## config.mk

```make
export PLATFORM = ihp-sg13g2
export DESIGN_NAME = pq_traffic_gen
export DESIGN_NICKNAME = d
export VERILOG_FILES = /design/src/rtl/pq_traffic_gen.sv
export SDC_FILE = /design/constraint.sdc
export NUM_CORES = 1
export LEC_CHECK = 0
export ABC_AREA = 1
export BUFFER_PORTS_ARGS = -buffer_cell sg13g2_buf_2
export CAP_MARGIN = 15
export CORE_ASPECT_RATIO = 0.8
export CORE_MARGIN = 30
export CORE_UTILIZATION = 35
export CTS_CLUSTER_SIZE = 5
export DETAILED_ROUTE_END_ITERATION = 7
export PLACE_DENSITY = 0.57
export REMOVE_ABC_BUFFERS = 1
export SYNTH_ARGS = -nofsm -noshare
export SYNTH_HDL_FRONTEND = slang
export SYNTH_SLANG_ARGS = --single-unit
```

## constraint.sdc

```tcl
create_clock -name i_clk -period 2.9 [get_ports i_clk]
set_clock_uncertainty 0.2 [all_clocks]
set_input_delay 0 -clock i_clk [delete_from_list [all_inputs] [get_ports i_clk]]
set_output_delay 0 -clock i_clk [all_outputs]
set_load 0.02 [all_outputs]
```

## src/rtl/pq_traffic_gen.sv

```systemverilog
// pq_traffic_gen: self-test initiator for a priority-queue device; runs fill -> mixed -> drain
// with LFSR keys and counts check failures. Define PQ_TG_VALUE_CHECK_EN to enable the key/value tag check.
module pq_traffic_gen #(
  parameter int               KEY_W     = 8,
  parameter int               VAL_W     = 8,
  parameter int               PQ_DEPTH  = 16,
  parameter logic [KEY_W-1:0] LFSR_SEED = KEY_W'(8'hA5),
  parameter bit               MIN_FIRST = 1'b0
) (
  input  logic             i_clk,
  input  logic             i_rst,
  input  logic             i_start,
  input  logic [15:0]      i_num_mix,
  output logic             o_done,
  output logic [15:0]      o_err_count,
  output logic             o_enq,
  output logic             o_deq,
  output logic [KEY_W-1:0] o_kvi_key,
  output logic [VAL_W-1:0] o_kvi_val,
  input  logic [KEY_W-1:0] i_kvo_key,
  input  logic [VAL_W-1:0] i_kvo_val,
  input  logic             i_busy,
  input  logic             i_full,
  input  logic             i_empty
);

  localparam int               OCC_W    = $clog2(PQ_DEPTH + 1);
  localparam logic [OCC_W-1:0] OCC_FULL = OCC_W'(PQ_DEPTH);
  localparam logic [OCC_W-1:0] OCC_HALF = OCC_W'(PQ_DEPTH / 2);

  // Right-shift Galois masks for maximal-length sequences; the table covers widths 3..16.
  function automatic logic [31:0] tapsFor(input int w);
    case (w)
      3:       return 32'h0006;
      4:       return 32'h000C;
      5:       return 32'h0014;
      6:       return 32'h0030;
      7:       return 32'h0060;
      8:       return 32'h00B8;
      9:       return 32'h0110;
      10:      return 32'h0240;
      11:      return 32'h0500;
      12:      return 32'h0829;
      13:      return 32'h100D;
      14:      return 32'h2015;
      15:      return 32'h6000;
      16:      return 32'hD008;
      default: return (32'h1 << (w - 1)) | 32'h1;
    endcase
  endfunction

  localparam logic [KEY_W-1:0] LFSR_TAPS = KEY_W'(tapsFor(KEY_W));

`ifdef PQ_TG_VALUE_CHECK_EN
  localparam int TAG_REP = VAL_W / KEY_W + 2;

  function automatic logic [VAL_W-1:0] tagOf(input logic [KEY_W-1:0] k);
    logic [TAG_REP*KEY_W-1:0] rep;
    rep = {TAG_REP{k}};
    return rep[VAL_W-1:0];
  endfunction
`endif

  typedef enum logic [2:0] {S_IDLE, S_FILL, S_MIX, S_DRAIN, S_DONE} state_t;

  state_t           r_state;
  logic             r_enq;
  logic             r_deq;
  logic [KEY_W-1:0] r_kviKey;
  logic [VAL_W-1:0] r_kviVal;
  logic             r_done;
  logic [15:0]      r_err;
  logic [OCC_W-1:0] r_occ;
  logic [KEY_W-1:0] r_lfsr;
  logic [15:0]      r_mixCnt;
  logic [15:0]      r_numMix;
  logic [KEY_W-1:0] r_prevKey;
  logic             r_havePrev;

  logic             w_noFlight;
  logic             w_active;
  logic             w_occZero;
  logic [KEY_W-1:0] w_lfsrNext;
  logic             w_opEnq;
  logic             w_opDeq;
  logic             w_outranks;
  logic             w_c1;
  logic             w_c2;
  logic             w_c3;
  logic             w_c4;
  logic [2:0]       w_failCnt;
  logic [16:0]      w_errSum;
  logic [15:0]      w_errNext;
  logic [VAL_W-1:0] w_enqVal;

  // Ops are spaced so the PQ has absorbed the previous one before the next decision or check.
  assign w_noFlight = !(r_enq || r_deq);
  assign w_active   = (r_state == S_FILL) || (r_state == S_MIX) || (r_state == S_DRAIN);
  assign w_occZero  = (r_occ == '0);
  assign w_lfsrNext = r_lfsr[0] ? ((r_lfsr >> 1) ^ LFSR_TAPS) : (r_lfsr >> 1);

  always_comb begin
    w_opEnq = 1'b0;
    w_opDeq = 1'b0;
    if (w_noFlight && !i_busy) begin
      case (r_state)
        S_FILL:  w_opEnq = (r_occ != OCC_HALF);
        S_MIX: begin
          if (r_mixCnt != r_numMix) begin
            if (r_occ == OCC_FULL) begin
              w_opDeq = 1'b1;
            end else if (w_occZero) begin
              w_opEnq = 1'b1;
            end else begin
              case (r_lfsr[1:0])
                2'b10:   w_opDeq = 1'b1;
                2'b11: begin
                  w_opEnq = 1'b1;
                  w_opDeq = 1'b1;
                end
                default: w_opEnq = 1'b1;
              endcase
            end
          end
        end
        S_DRAIN: w_opDeq = !w_occZero;
        default: ;
      endcase
    end
  end

  assign w_outranks = MIN_FIRST ? (i_kvo_key < r_prevKey) : (i_kvo_key > r_prevKey);

  assign w_c1 = w_active && w_noFlight && (i_empty != w_occZero);
  assign w_c2 = w_active && w_noFlight && (i_full != (r_occ == OCC_FULL));
  assign w_c3 = (r_state == S_DRAIN) && w_opDeq && r_havePrev && w_outranks;

`ifdef PQ_TG_VALUE_CHECK_EN
  assign w_c4     = w_opDeq && (i_kvo_val != tagOf(i_kvo_key));
  assign w_enqVal = tagOf(r_lfsr);
`else
  logic w_unusedVal;
  assign w_unusedVal = ^i_kvo_val;
  assign w_c4        = 1'b0;
  assign w_enqVal    = '0;
`endif

  // Several checks can fail in one cycle; each adds one, saturating at all-ones.
  assign w_failCnt = 3'(w_c1) + 3'(w_c2) + 3'(w_c3) + 3'(w_c4);
  assign w_errSum  = {1'b0, r_err} + 17'(w_failCnt);
  assign w_errNext = w_errSum[16] ? 16'hFFFF : w_errSum[15:0];

  always_ff @(posedge i_clk or posedge i_rst) begin
    if (i_rst) begin
      r_state    <= S_IDLE;
      r_enq      <= 1'b0;
      r_deq      <= 1'b0;
      r_kviKey   <= '0;
      r_kviVal   <= '0;
      r_done     <= 1'b0;
      r_err      <= '0;
      r_occ      <= '0;
      r_lfsr     <= LFSR_SEED;
      r_mixCnt   <= '0;
      r_numMix   <= '0;
      r_prevKey  <= '0;
      r_havePrev <= 1'b0;
    end else begin
      r_enq <= w_opEnq;
      r_deq <= w_opDeq;
      r_err <= w_errNext;
      if (w_opEnq) begin
        r_kviKey <= r_lfsr;
        r_kviVal <= w_enqVal;
        r_lfsr   <= w_lfsrNext;
      end
      if (w_opEnq && !w_opDeq) begin
        r_occ <= r_occ + 1'b1;
      end else if (w_opDeq && !w_opEnq) begin
        r_occ <= r_occ - 1'b1;
      end
      if ((r_state == S_MIX) && (w_opEnq || w_opDeq)) begin
        r_mixCnt <= r_mixCnt + 16'd1;
      end
      if ((r_state == S_DRAIN) && w_opDeq) begin
        r_prevKey  <= i_kvo_key;
        r_havePrev <= 1'b1;
      end
      // Start overrides the generic updates above since it restarts the whole run.
      case (r_state)
        S_IDLE, S_DONE: begin
          if (i_start) begin
            r_state    <= S_FILL;
            r_done     <= 1'b0;
            r_err      <= '0;
            r_occ      <= '0;
            r_mixCnt   <= '0;
            r_numMix   <= i_num_mix;
            r_lfsr     <= LFSR_SEED;
            r_havePrev <= 1'b0;
          end
        end
        S_FILL: begin
          if (w_noFlight && (r_occ == OCC_HALF)) begin
            r_state <= (r_numMix == 16'd0) ? S_DRAIN : S_MIX;
          end
        end
        S_MIX: begin
          if (w_noFlight && (r_mixCnt == r_numMix)) begin
            r_state <= S_DRAIN;
          end
        end
        S_DRAIN: begin
          if (w_noFlight && w_occZero) begin
            r_state <= S_DONE;
            r_done  <= 1'b1;
          end
        end
        default: r_state <= S_IDLE;
      endcase
    end
  end

  assign o_done      = r_done;
  assign o_err_count = r_err;
  assign o_enq       = r_enq;
  assign o_deq       = r_deq;
  assign o_kvi_key   = r_kviKey;
  assign o_kvi_val   = r_kviVal;

endmodule

```

==> results of run 1 <==
cell type report:
| type | count | area (sq um) |
|---|---|---|
| tie | 8 | 58.1 |
| multi-input combinational | 343 | 3300 |
| sequential | 84 | 4120 |
| inverter | 65 | 357 |
| clock inverter | 12 | 65.3 |
| timing repair buffer | 133 | 1370 |
| fill | 1383 | 12300 |
| clock buffer | 17 | 749 |
worst register-to-register path, delay by kind of cell, from the launching register on:
kind | cells | stage delay [ns]
flip-flops | 1 | 0.21
AO/OA/AOI/OAI | 2 | 0.15
XOR/XNOR | 2 | 0.25
AND/OR/NAND/NOR | 12 | 1.56
buffers and inverters | 2 | 0.22
repair_timing:
item,CTS,global route
hold buffers,31,0
setup buffers,0,6
resized for setup,0,4
endpoints found under the hold margin,42,0
endpoints found under the setup margin,0,15
placed cells by master, fill, tap and decap left out:
master / synthesis / final
dlygate4sd3_1: 0 / 31
inv_2: 2 / 2
nand4_1: 8 / 8
mux2_1: 5 / 5
nor3_1: 22 / 22
buf_4: 5 / 1
nor2_2: 2 / 2
xor2_1: 19 / 19
nand2_2: 4 / 4
a21oi_2: 12 / 12
nor2b_2: 1 / 1
nor2b_1: 11 / 11
inv_1: 63 / 75
a21o_1: 6 / 6
nand3_1: 12 / 12
xnor2_1: 17 / 17
nor2_1: 83 / 83
nor3_2: 9 / 9
dfrbpq_1: 84 / 84
buf_8: 0 / 2
o21ai_1: 18 / 18
a21oi_1: 40 / 40
buf_1: 18 / 43
nor4_1: 2 / 2
buf_2: 0 / 57
and2_1: 2 / 2
nand2b_1: 9 / 9
a22oi_1: 1 / 1
and3_1: 2 / 2
or2_1: 2 / 2
buf_16: 1 / 16
a221oi_1: 1 / 1
nand2_1: 55 / 55
tielo: 1 / 8
sequential cells by signal, summed over array words and instances (netlist names):
| name | count |
|---|---|
| o_err_count | 16 |
| r_mixCnt | 16 |
| r_numMix | 16 |
| o_kvi_key | 8 |
| r_lfsr | 8 |
| r_prevKey | 8 |
| r_occ | 5 |
| r_state | 3 |
| o_deq | 1 |
| o_done | 1 |
| o_enq | 1 |
| r_havePrev | 1 |
synthesized netlist by cell type (all sizes together):
cell         number
a21o              6
buf              24
mux2              5
nor2b            12
nand4             8
or2               2
nor3             31
a221oi            1
nand2            59
and2              2
nand2b            9
dfrbpq           84
a21oi            52
nor4              2
tielo             1
and3              2
xnor2            17
o21ai            18
dlygate4sd2       1
inv              65
xor2             19
a22oi             1
nand3            12
nor2             85
path summary, 6_finish.rpt:
| check | end | slack [ns] | depth (start not counted) |
|---|---|---|---|
| worst max-delay path | o_err_count[12] | 0.19 | 18 |
| worst min-delay path | r_numMix[6] | 0.05 | 4 |
| worst max register to register | o_err_count[12] | 0.19 | 18 |
| worst min register to register | r_lfsr[3] | 0.10 | 2 |
| max in group asynchronous | r_mixCnt[12] | 1.52 | 6 |
| min in group asynchronous | r_lfsr[3] | 0.19 | 3 |
report_power, final:
part	switching, mW	total [mW]	internal [mW]
clock	0.377	1.22	0.837
sequential	0.127	2.02	1.89
combinational	0.463	0.861	0.397
total	0.968	4.10	3.13
kinds of logic after synthesis:
family	after synthesis	share of synthesized area [%]
XOR/XNOR	36	6.50
AND/OR/NAND/NOR	224	23.5
other	1	0.0902
AO/OA/AOI/OAI	78	9.97
buffers and inverters	90	7.71
multiplexers	5	1.13
flip-flops	84	51.2
routing by layer:
metal / global-route usage (%) / up-vias / wire length [microns]
Metal1: - / 1988 / -
Metal2: 11.3 / 1651 / 8290
Metal3: 7.58 / 30 / 6720
Metal4: 0 / 0 / 92
Metal5: 0 / - / 0
per-stage QoR:
step	setup WS (ns)	TNS [ns]	area (sq um)	util, %
6_report	0.187	0	10000	44.8
5_1_grt	-0.0428	-0.326	10000	44.8
4_1_cts	0.0738	0	9950	44.5
3_5_place_dp	0.0818	0	8630	38.6
3_3_place_gp	0.165	0	8630	38.6
2_1_floorplan	0.00677	0	7830	-
==> impl_metrics.env, run 1 <==
export IMPL_dp_cells=596
export IMPL_antenna_found_initial=0
export IMPL_track_usage_pct=4.64
export IMPL_root_buffer="buf_8"
export IMPL_drtIter0Drc=137
export IMPL_period_minus_slack_ns=2.71
export IMPL_fmax_mhz=369
export IMPL_syn_area_per_cell_sq_um=15.5
export IMPL_nets=690
export IMPL_drt_vias_per_instance=5.54
export IMPL_reg2reg_from="r_occ[0]"
export IMPL_clkSinkCount=84
export IMPL_numCtsBuffers=17
export IMPL_drt_wirelength_per_cell_microns=22.8
export IMPL_grt_overflow_total=0
export IMPL_totalPowerFinal_mw=4.10
export IMPL_tightest_slew_ns=0.288
export IMPL_drv_slew=0
export IMPL_synth_top_area_cell="dfrbpq_1"
export IMPL_path_clk_slew_ns=0.03
export IMPL_ant_nets=0
export IMPL_crit_required_ns=2.87
export IMPL_insertion_delay_ns=0.30
export IMPL_start_util_pct=36.0
export IMPL_cp_startpoint="r_occ[0]"
export IMPL_drive_gt1_share_pct=16.0
export IMPL_max_stage_delay_ns=0.21
export IMPL_synth_distinct_cells=32
export IMPL_taps=0
export IMPL_worst_path_max_fanout=5
export IMPL_drv_fanout=1
export IMPL_stdcell_count=662
export IMPL_vias=3669
export IMPL_violations="fanout limit"
export IMPL_yosys_warnings=1
export IMPL_die_x_microns=230
export IMPL_max_slew_margin_pct=88.5
export IMPL_setup_viol=0
export IMPL_synthCells=518
export IMPL_worstHoldStart="i_num_mix[6]"
export IMPL_clockBufferDepth=2
export IMPL_grt_pass1_vias=3903
export IMPL_cp_cell_sequence="nor3_2 -> nand3_1 -> xnor2_1 -> nand2_1 -> xnor2_1 -> nand2_2 -> nand2_2 -> nor2b_2 -> a21oi_2 -> nor3_2 -> nand4_1 -> nor3_2 -> nand4_1 -> nor3_2 -> nand3_1 -> buf_4 -> buf_2 -> a21oi_2"
export IMPL_worst_setup_path_type="reg2reg"
export IMPL_hold_viol=0
export IMPL_io_buffers=56
export IMPL_diodes=0
export IMPL_slowest_stage="dfrbpq_1"
export IMPL_min_period_over_period_pct=93.5
export IMPL_path_delay_family="simple AND/OR/NAND/NOR gates"
export IMPL_cellPowerDensity_mw_per_mm2=409
export IMPL_drtPass1Iterations=4
export IMPL_hold_path_class="in2reg"
export IMPL_end_kind="register"
export IMPL_synth_top_cell_area_share_pct=51.2
export IMPL_syn_to_final_growth_pct=24.6
export IMPL_place_hpwl_mm=11.8
export IMPL_cp_arrival_ns=2.68
export IMPL_synth_area_leaders="dfrbpq_1 51%, nor2_1 7.5%, nand2_1 5.0%, a21oi_1 4.5%, inv_1 4.3%"
export IMPL_yosysSeqAreaShare_pct=51.2
export IMPL_status="finished with violations"
export IMPL_p_leak_nw=830
export IMPL_irDropWorstVdd_v=0.00658
export IMPL_startpoint_type="register"
export IMPL_grt_pass1_wl_mm=24.2
export IMPL_hold_ws_ns=0.0453
export IMPL_core_area_sq_mm=0.0224
export IMPL_cts_tree="done"
export IMPL_worst_path_buf_inv=2
export IMPL_cap_violations=0
export IMPL_rows=35
export IMPL_htree_levels=4
export IMPL_die_h_microns=196
export IMPL_drc=0
export IMPL_timing_critical_path_mode_cell="nor3_2"
export IMPL_grt_max_degree=17
export IMPL_ios=73
export IMPL_wirelength_mm=15.1
export IMPL_ys_ff_latch=84
export IMPL_syn_area_sq_mm=0.00805
export IMPL_dieArea_sq_mm=0.0449
export IMPL_globalplace_congestion=0.497
No activity file was read; power rests on OpenSTA's default activity.
==> run 2: changes to the inputs <==
- CTS_BUF_LIST: default -> sg13g2_buf_4 sg13g2_buf_8
==> run 2 against run 1 <==
The flow still finishes with violations (fanout limit). Sequential cell count unchanged. Final area decreased by 3.6%. Worst hold slack improved by 0.051 ns. Critical path depth unchanged. Global-route usage unchanged. Fmax increased by 1.4%. Power decreased by 11%. Die area unchanged. Combinational power about the same.
==> impl_metrics.env, run 2 (synthesized netlist as in run 1, its figures left out) <==
export IMPL_layout_cells_most_common="dfrbpq_1"
export IMPL_layout_common_cells="84 x dfrbpq_1, 83 x nor2_1, 75 x inv_1"
export IMPL_p_clk_share_pct=20.6
export IMPL_drtIter0Drc=120
export IMPL_dieArea_sq_mm=0.0449
export IMPL_cp_startpoint="r_occ[0]"
export IMPL_hold_viol=0
export IMPL_cp_arrival_ns=2.58
export IMPL_power_switching_mw=0.902
export IMPL_p_seq_share_pct=55.7
export IMPL_numCtsBuffers=17
export IMPL_globalplace_congestion=0.497
export IMPL_tightest_slew_ns=0.293
export IMPL_grt_pass1_vias=3891
export IMPL_setup_viol=0
export IMPL_rr_worst_depth=18
export IMPL_cap_violations=0
export IMPL_p_leak_nw=844
export IMPL_ant_nets=0
export IMPL_grt_overflow_total=0
export IMPL_totalPowerFinal_mw=3.63
export IMPL_wl_metal2_mm=8.31
export IMPL_placed_area_sq_mm=0.00863
export IMPL_max_slew_margin_pct=88.3
export IMPL_clockBufferDepth=2
export IMPL_swShare_pct=24.8
export IMPL_worstHoldStart="r_lfsr[3]"
export IMPL_violations="fanout limit"
export IMPL_diodes=0
export IMPL_dr_wl_metal4_microns=85
export IMPL_track_usage_pct=4.64
export IMPL_io_buffers=56
export IMPL_nets=689
export IMPL_hold_path_class="reg2reg"
export IMPL_endpoint="o_err_count[12]"
export IMPL_die_x_microns=230
export IMPL_cellPowerDensity_mw_per_mm2=376
export IMPL_irDropWorstVdd_v=0.00654
export IMPL_metal3WireLength_mm=6.69
export IMPL_rows=35
export IMPL_finalSetupTns_ns=0
export IMPL_htree_levels=4
export IMPL_drt_wirelength_per_cell_microns=22.8
export IMPL_grt_pass1_wl_mm=24.2
export IMPL_vias=3657
export IMPL_wirelength_mm=15.1
export IMPL_core_area_sq_mm=0.0224
export IMPL_place_hpwl_mm=11.8
export IMPL_startpoint_type="register"
export IMPL_drive_gt1_share_pct=16.0
export IMPL_crit_required_ns=2.80
export IMPL_drv_slew=0
export IMPL_worst_path_max_fanout=5
export IMPL_worst_setup_path_type="reg2reg"
export IMPL_insertion_delay_ns=0.23
export IMPL_rr_endpoint="o_err_count[12]"
export IMPL_final_area_sq_mm=0.00966
export IMPL_end_kind="register"
export IMPL_status="finished with violations"
export IMPL_syn_to_final_growth_pct=20.0
export IMPL_reg2reg_from="r_occ[0]"
export IMPL_ios=73
export IMPL_die_h_microns=196
export IMPL_drtPass1Iterations=4
export IMPL_routed_top_layer="Metal5"
export IMPL_clkSinkCount=84
export IMPL_cts_tree="done"
export IMPL_combPwrFrac_pct=23.7
export IMPL_min_period_over_period_pct=92.2
export IMPL_fmax_mhz=374
export IMPL_reg2reg_setup_slack_ns=0.22
export IMPL_period_minus_slack_ns=2.68
export IMPL_drt_vias_per_instance=5.53
export IMPL_root_buffer="buf_8"
export IMPL_drv_fanout=1
export IMPL_start_util_pct=36.0
export IMPL_antenna_found_initial=0
export IMPL_drc=0
export IMPL_path_clk_slew_ns=0.03
export IMPL_p_int_mw=2.73
export IMPL_taps=0
export IMPL_grt_max_degree=17
run 2: cell count changes in the layout (fill, tap and decap cells not counted), sizes merged:
cell	before	now
dlygate4sd3	31	30
run 2: area by class of cell:
type / count / area, sq um
clock buffer: 17 / 401
clock inverter: 12 / 65.3
fill: 1396 / 12700
inverter: 65 / 357
multi-input combinational: 343 / 3300
sequential: 84 / 4120
tie: 8 / 58.1
timing repair buffer: 132 / 1360
run 2: worst min-delay path by stage:
stage,to,cells past startpoint
floorplan,r_lfsr[5],1
global placement,r_prevKey[5],3
detailed placement,r_numMix[1],3
CTS,r_numMix[10],4
global route,r_numMix[9],4
finish,r_lfsr[3],2
run 2: per-layer routing:
layer / vias to the layer above / GRT usage [%]
Metal1: 1983 / -
Metal2: 1642 / 11.1
Metal5: - / 0
Metal4: 3 / 0
Metal3: 29 / 7.73
run 2: worst max-delay path: stages (launching register included):
cell      delay [ns]
dfrbpq_1        0.21
nor3_2          0.15
nand3_1         0.17
xnor2_1         0.13
nand2_1         0.10
xnor2_1         0.12
nand2_2         0.06
nand2_2         0.06
nor2b_2         0.07
a21oi_2         0.09
nor3_2          0.10
nand4_1         0.20
nor3_2          0.17
nand4_1         0.19
nor3_2          0.14
nand3_1         0.11
buf_4           0.10
buf_2           0.11
a21oi_2         0.06
run 2: through the flow:
step / utilization (%) / setup WS (ns) / cells / hold WS (ns)
3_3_place_gp: 38.6 / 0.165 / 596 / -0.0243
2_1_floorplan: - / 0.00677 / 500 / -0.118
6_report: 43.2 / 0.225 / 661 / 0.0968
4_1_cts: 42.9 / 0.0708 / 655 / 0.0992
3_5_place_dp: 38.6 / 0.0818 / 596 / -0.0187
5_1_grt: 43.2 / -0.0128 / 661 / 0.101
run 2: power by group through the flow:
stage | logic (mW) | registers [mW] | clock network (mW)
after global placement | 0.823 | 2.03 | 0
after global routing | 0.967 | 2.04 | 0.817
final | 0.861 | 2.02 | 0.750
after detailed placement | 0.834 | 2.04 | 0
after CTS | 0.876 | 2.02 | 0.770
after floorplan | 0.529 | 2.07 | 0
run 2: timing repair:
| action | in CTS | in global routing |
|---|---|---|
| hold endpoints to repair | 39 | 0 |
| setup endpoints to repair | 0 | 15 |
| setup buffers | 0 | 6 |
| hold buffers | 30 | 0 |
| gates resized for setup | 0 | 4 |
==> run 3: changes to the inputs <==
- REMOVE_ABC_BUFFERS: 1 -> default
==> run 3 against run 2 <==
The run still ends with fanout limit unresolved. Clock power hardly changed. Wire length is 1.4% higher. Final area is 0.19% higher. Non-clock buffer count is 2 higher. Critical path depth is 1 lower. Global-route usage hardly changed. Worst hold slack worse by 0.0079 ns. Combinational power hardly changed. Final cell count is 0.30% higher. Sequential cell count stayed put. Largest cell class unchanged. Largest power group unchanged.
==> impl_metrics.env, run 3 (synthesized netlist as in run 1, its figures left out) <==
export IMPL_p_leak_nw=844
export IMPL_start_util_pct=36.0
export IMPL_io_buffers=56
export IMPL_globalplace_congestion=0.490
export IMPL_layout_common_cells="84 x dfrbpq_1, 83 x nor2_1, 75 x inv_1"
export IMPL_ctsResizeCount=0
export IMPL_drt_wirelength_per_cell_microns=23.1
export IMPL_period_minus_slack_ns=2.67
export IMPL_violations="fanout limit"
export IMPL_layout_cells_most_common="dfrbpq_1"
export IMPL_die_h_microns=196
export IMPL_syn_to_final_growth_pct=20.3
export IMPL_final_area_sq_mm=0.00967
export IMPL_max_stage_delay_ns=0.22
export IMPL_taps=0
export IMPL_cap_violations=0
export IMPL_core_area_sq_mm=0.0224
export IMPL_cellPowerDensity_mw_per_mm2=375
export IMPL_dieArea_sq_mm=0.0449
export IMPL_numCtsBuffers=17
export IMPL_root_buffer="buf_8"
export IMPL_seq_area_sq_mm=0.00412
export IMPL_hold_path_class="reg2reg"
export IMPL_cp_num_cells=17
export IMPL_path_delay_family="simple AND/OR/NAND/NOR gates"
export IMPL_wirelength_mm=15.3
export IMPL_place_hpwl_mm=11.9
export IMPL_max_slew_margin_pct=88.9
export IMPL_nets=691
export IMPL_tightest_slew_ns=0.277
export IMPL_dr_wl_metal4_microns=116
export IMPL_ios=73
export IMPL_setup_ws_ns=0.230
export IMPL_hold_viol=0
export IMPL_drv_fanout=1
export IMPL_slowest_stage="dfrbpq_1"
export IMPL_diodes=0
export IMPL_clkSinkCount=84
export IMPL_placed_area_sq_mm=0.00862
export IMPL_drc=0
export IMPL_dpl_worst_slack_ns=0.213
export IMPL_cp_cell_sequence="nor3_2 -> nand3_1 -> buf_1 -> and3_1 -> nor2b_1 -> nand2_2 -> nand2_2 -> nor2b_2 -> a21oi_2 -> nor3_2 -> nand4_1 -> nor3_2 -> nand4_1 -> nor3_2 -> nand3_1 -> buf_4 -> a21oi_1"
export IMPL_path_clk_slew_ns=0.03
export IMPL_drive_gt1_share_pct=16.0
export IMPL_drt_vias_per_instance=5.51
export IMPL_grt_pass1_vias=3901
export IMPL_setup_viol=0
export IMPL_cp_arrival_ns=2.57
export IMPL_end_kind="register"
export IMPL_startpoint_type="register"
export IMPL_insertion_delay_ns=0.23
export IMPL_metal3WireLength_mm=6.78
export IMPL_drtIter0Drc=105
export IMPL_min_period_over_period_pct=92.1
export IMPL_worst_path_max_fanout=8
export IMPL_antenna_found_initial=0
export IMPL_cts_tree="done"
export IMPL_die_x_microns=230
export IMPL_htree_levels=4
export IMPL_ant_nets=0
export IMPL_fillerInstances=1379
export IMPL_grt_overflow_total=0
export IMPL_rr_worst_depth=17
export IMPL_rows=35
export IMPL_multiInputGateArea_sq_mm=0.00330
export IMPL_crit_required_ns=2.80
export IMPL_grt_pass1_wl_mm=24.0
export IMPL_grt_max_degree=17
export IMPL_track_usage_pct=4.63
export IMPL_drv_slew=0
export IMPL_finalSetupTns_ns=0
export IMPL_worst_path_buf_inv=2
export IMPL_status="finished with violations"
export IMPL_wl_metal2_mm=8.40
export IMPL_fmax_mhz=375
export IMPL_vias=3652
export IMPL_worst_setup_path_type="reg2reg"
export IMPL_timing_critical_path_mode_cell="nor3_2"
export IMPL_drtPass1Iterations=4
export IMPL_hold_ws_ns=0.0889
export IMPL_hold_depth=2
export IMPL_clockBufferDepth=2
export IMPL_totalPowerFinal_mw=3.63
export IMPL_irDropWorstVdd_v=0.00675
-- run 3: worst min-delay path, cell delays in order (launching register included) --
cell and delay [ns]:
dfrbpq_1 0.17, nand2_1 0.04, o21ai_1 0.04
-- run 3: final timing paths --
kind	to	slack, ns	startpoint
min in group asynchronous	r_lfsr[3]	0.29	i_rst
max reg2reg	o_err_count[3]	0.23	r_occ[0]
min reg2reg	o_kvi_key[5]	0.09	o_kvi_key[5]
max in group asynchronous	o_err_count[3]	1.47	i_rst
min	o_kvi_key[5]	0.09	o_kvi_key[5]
max	o_err_count[3]	0.23	r_occ[0]
-- run 3: layer usage --
metal	part of all wire (%)	vias up	track usage (%)
Metal1	-	1979	-
Metal2	55	1641	11.0
Metal3	44	32	7.78
Metal4	0.76	0	0
Metal5	0	-	0
-- run 3: cell type report --
type	instances	area share [%]
timing repair buffer	134	14.2
sequential	84	42.5
multi-input combinational	343	34.1
clock inverter	12	0.675
tie	8	0.600
inverter	65	3.69
clock buffer	17	4.14
-- run 3: where the power goes --
| part | switching, mW | internal (mW) |
|---|---|---|
| sequential | 0.121 | 1.89 |
| clock | 0.312 | 0.439 |
| combinational | 0.474 | 0.388 |
| total | 0.907 | 2.72 |
-- run 3: metrics by stage --
stage / cells / utilization [%]
after floorplan: 525 / -
after global placement: 593 / 38.6
after detailed placement: 593 / 38.6
after CTS: 654 / 43.0
after global routing: 663 / 43.3
final: 663 / 43.3
-- run 3: what timing repair did --
| item | CTS | global route |
|---|---|---|
| setup buffers | 0 | 9 |
| endpoints found under the hold margin | 37 | 0 |
| endpoints found under the setup margin | 0 | 14 |
| hold buffers | 32 | 0 |
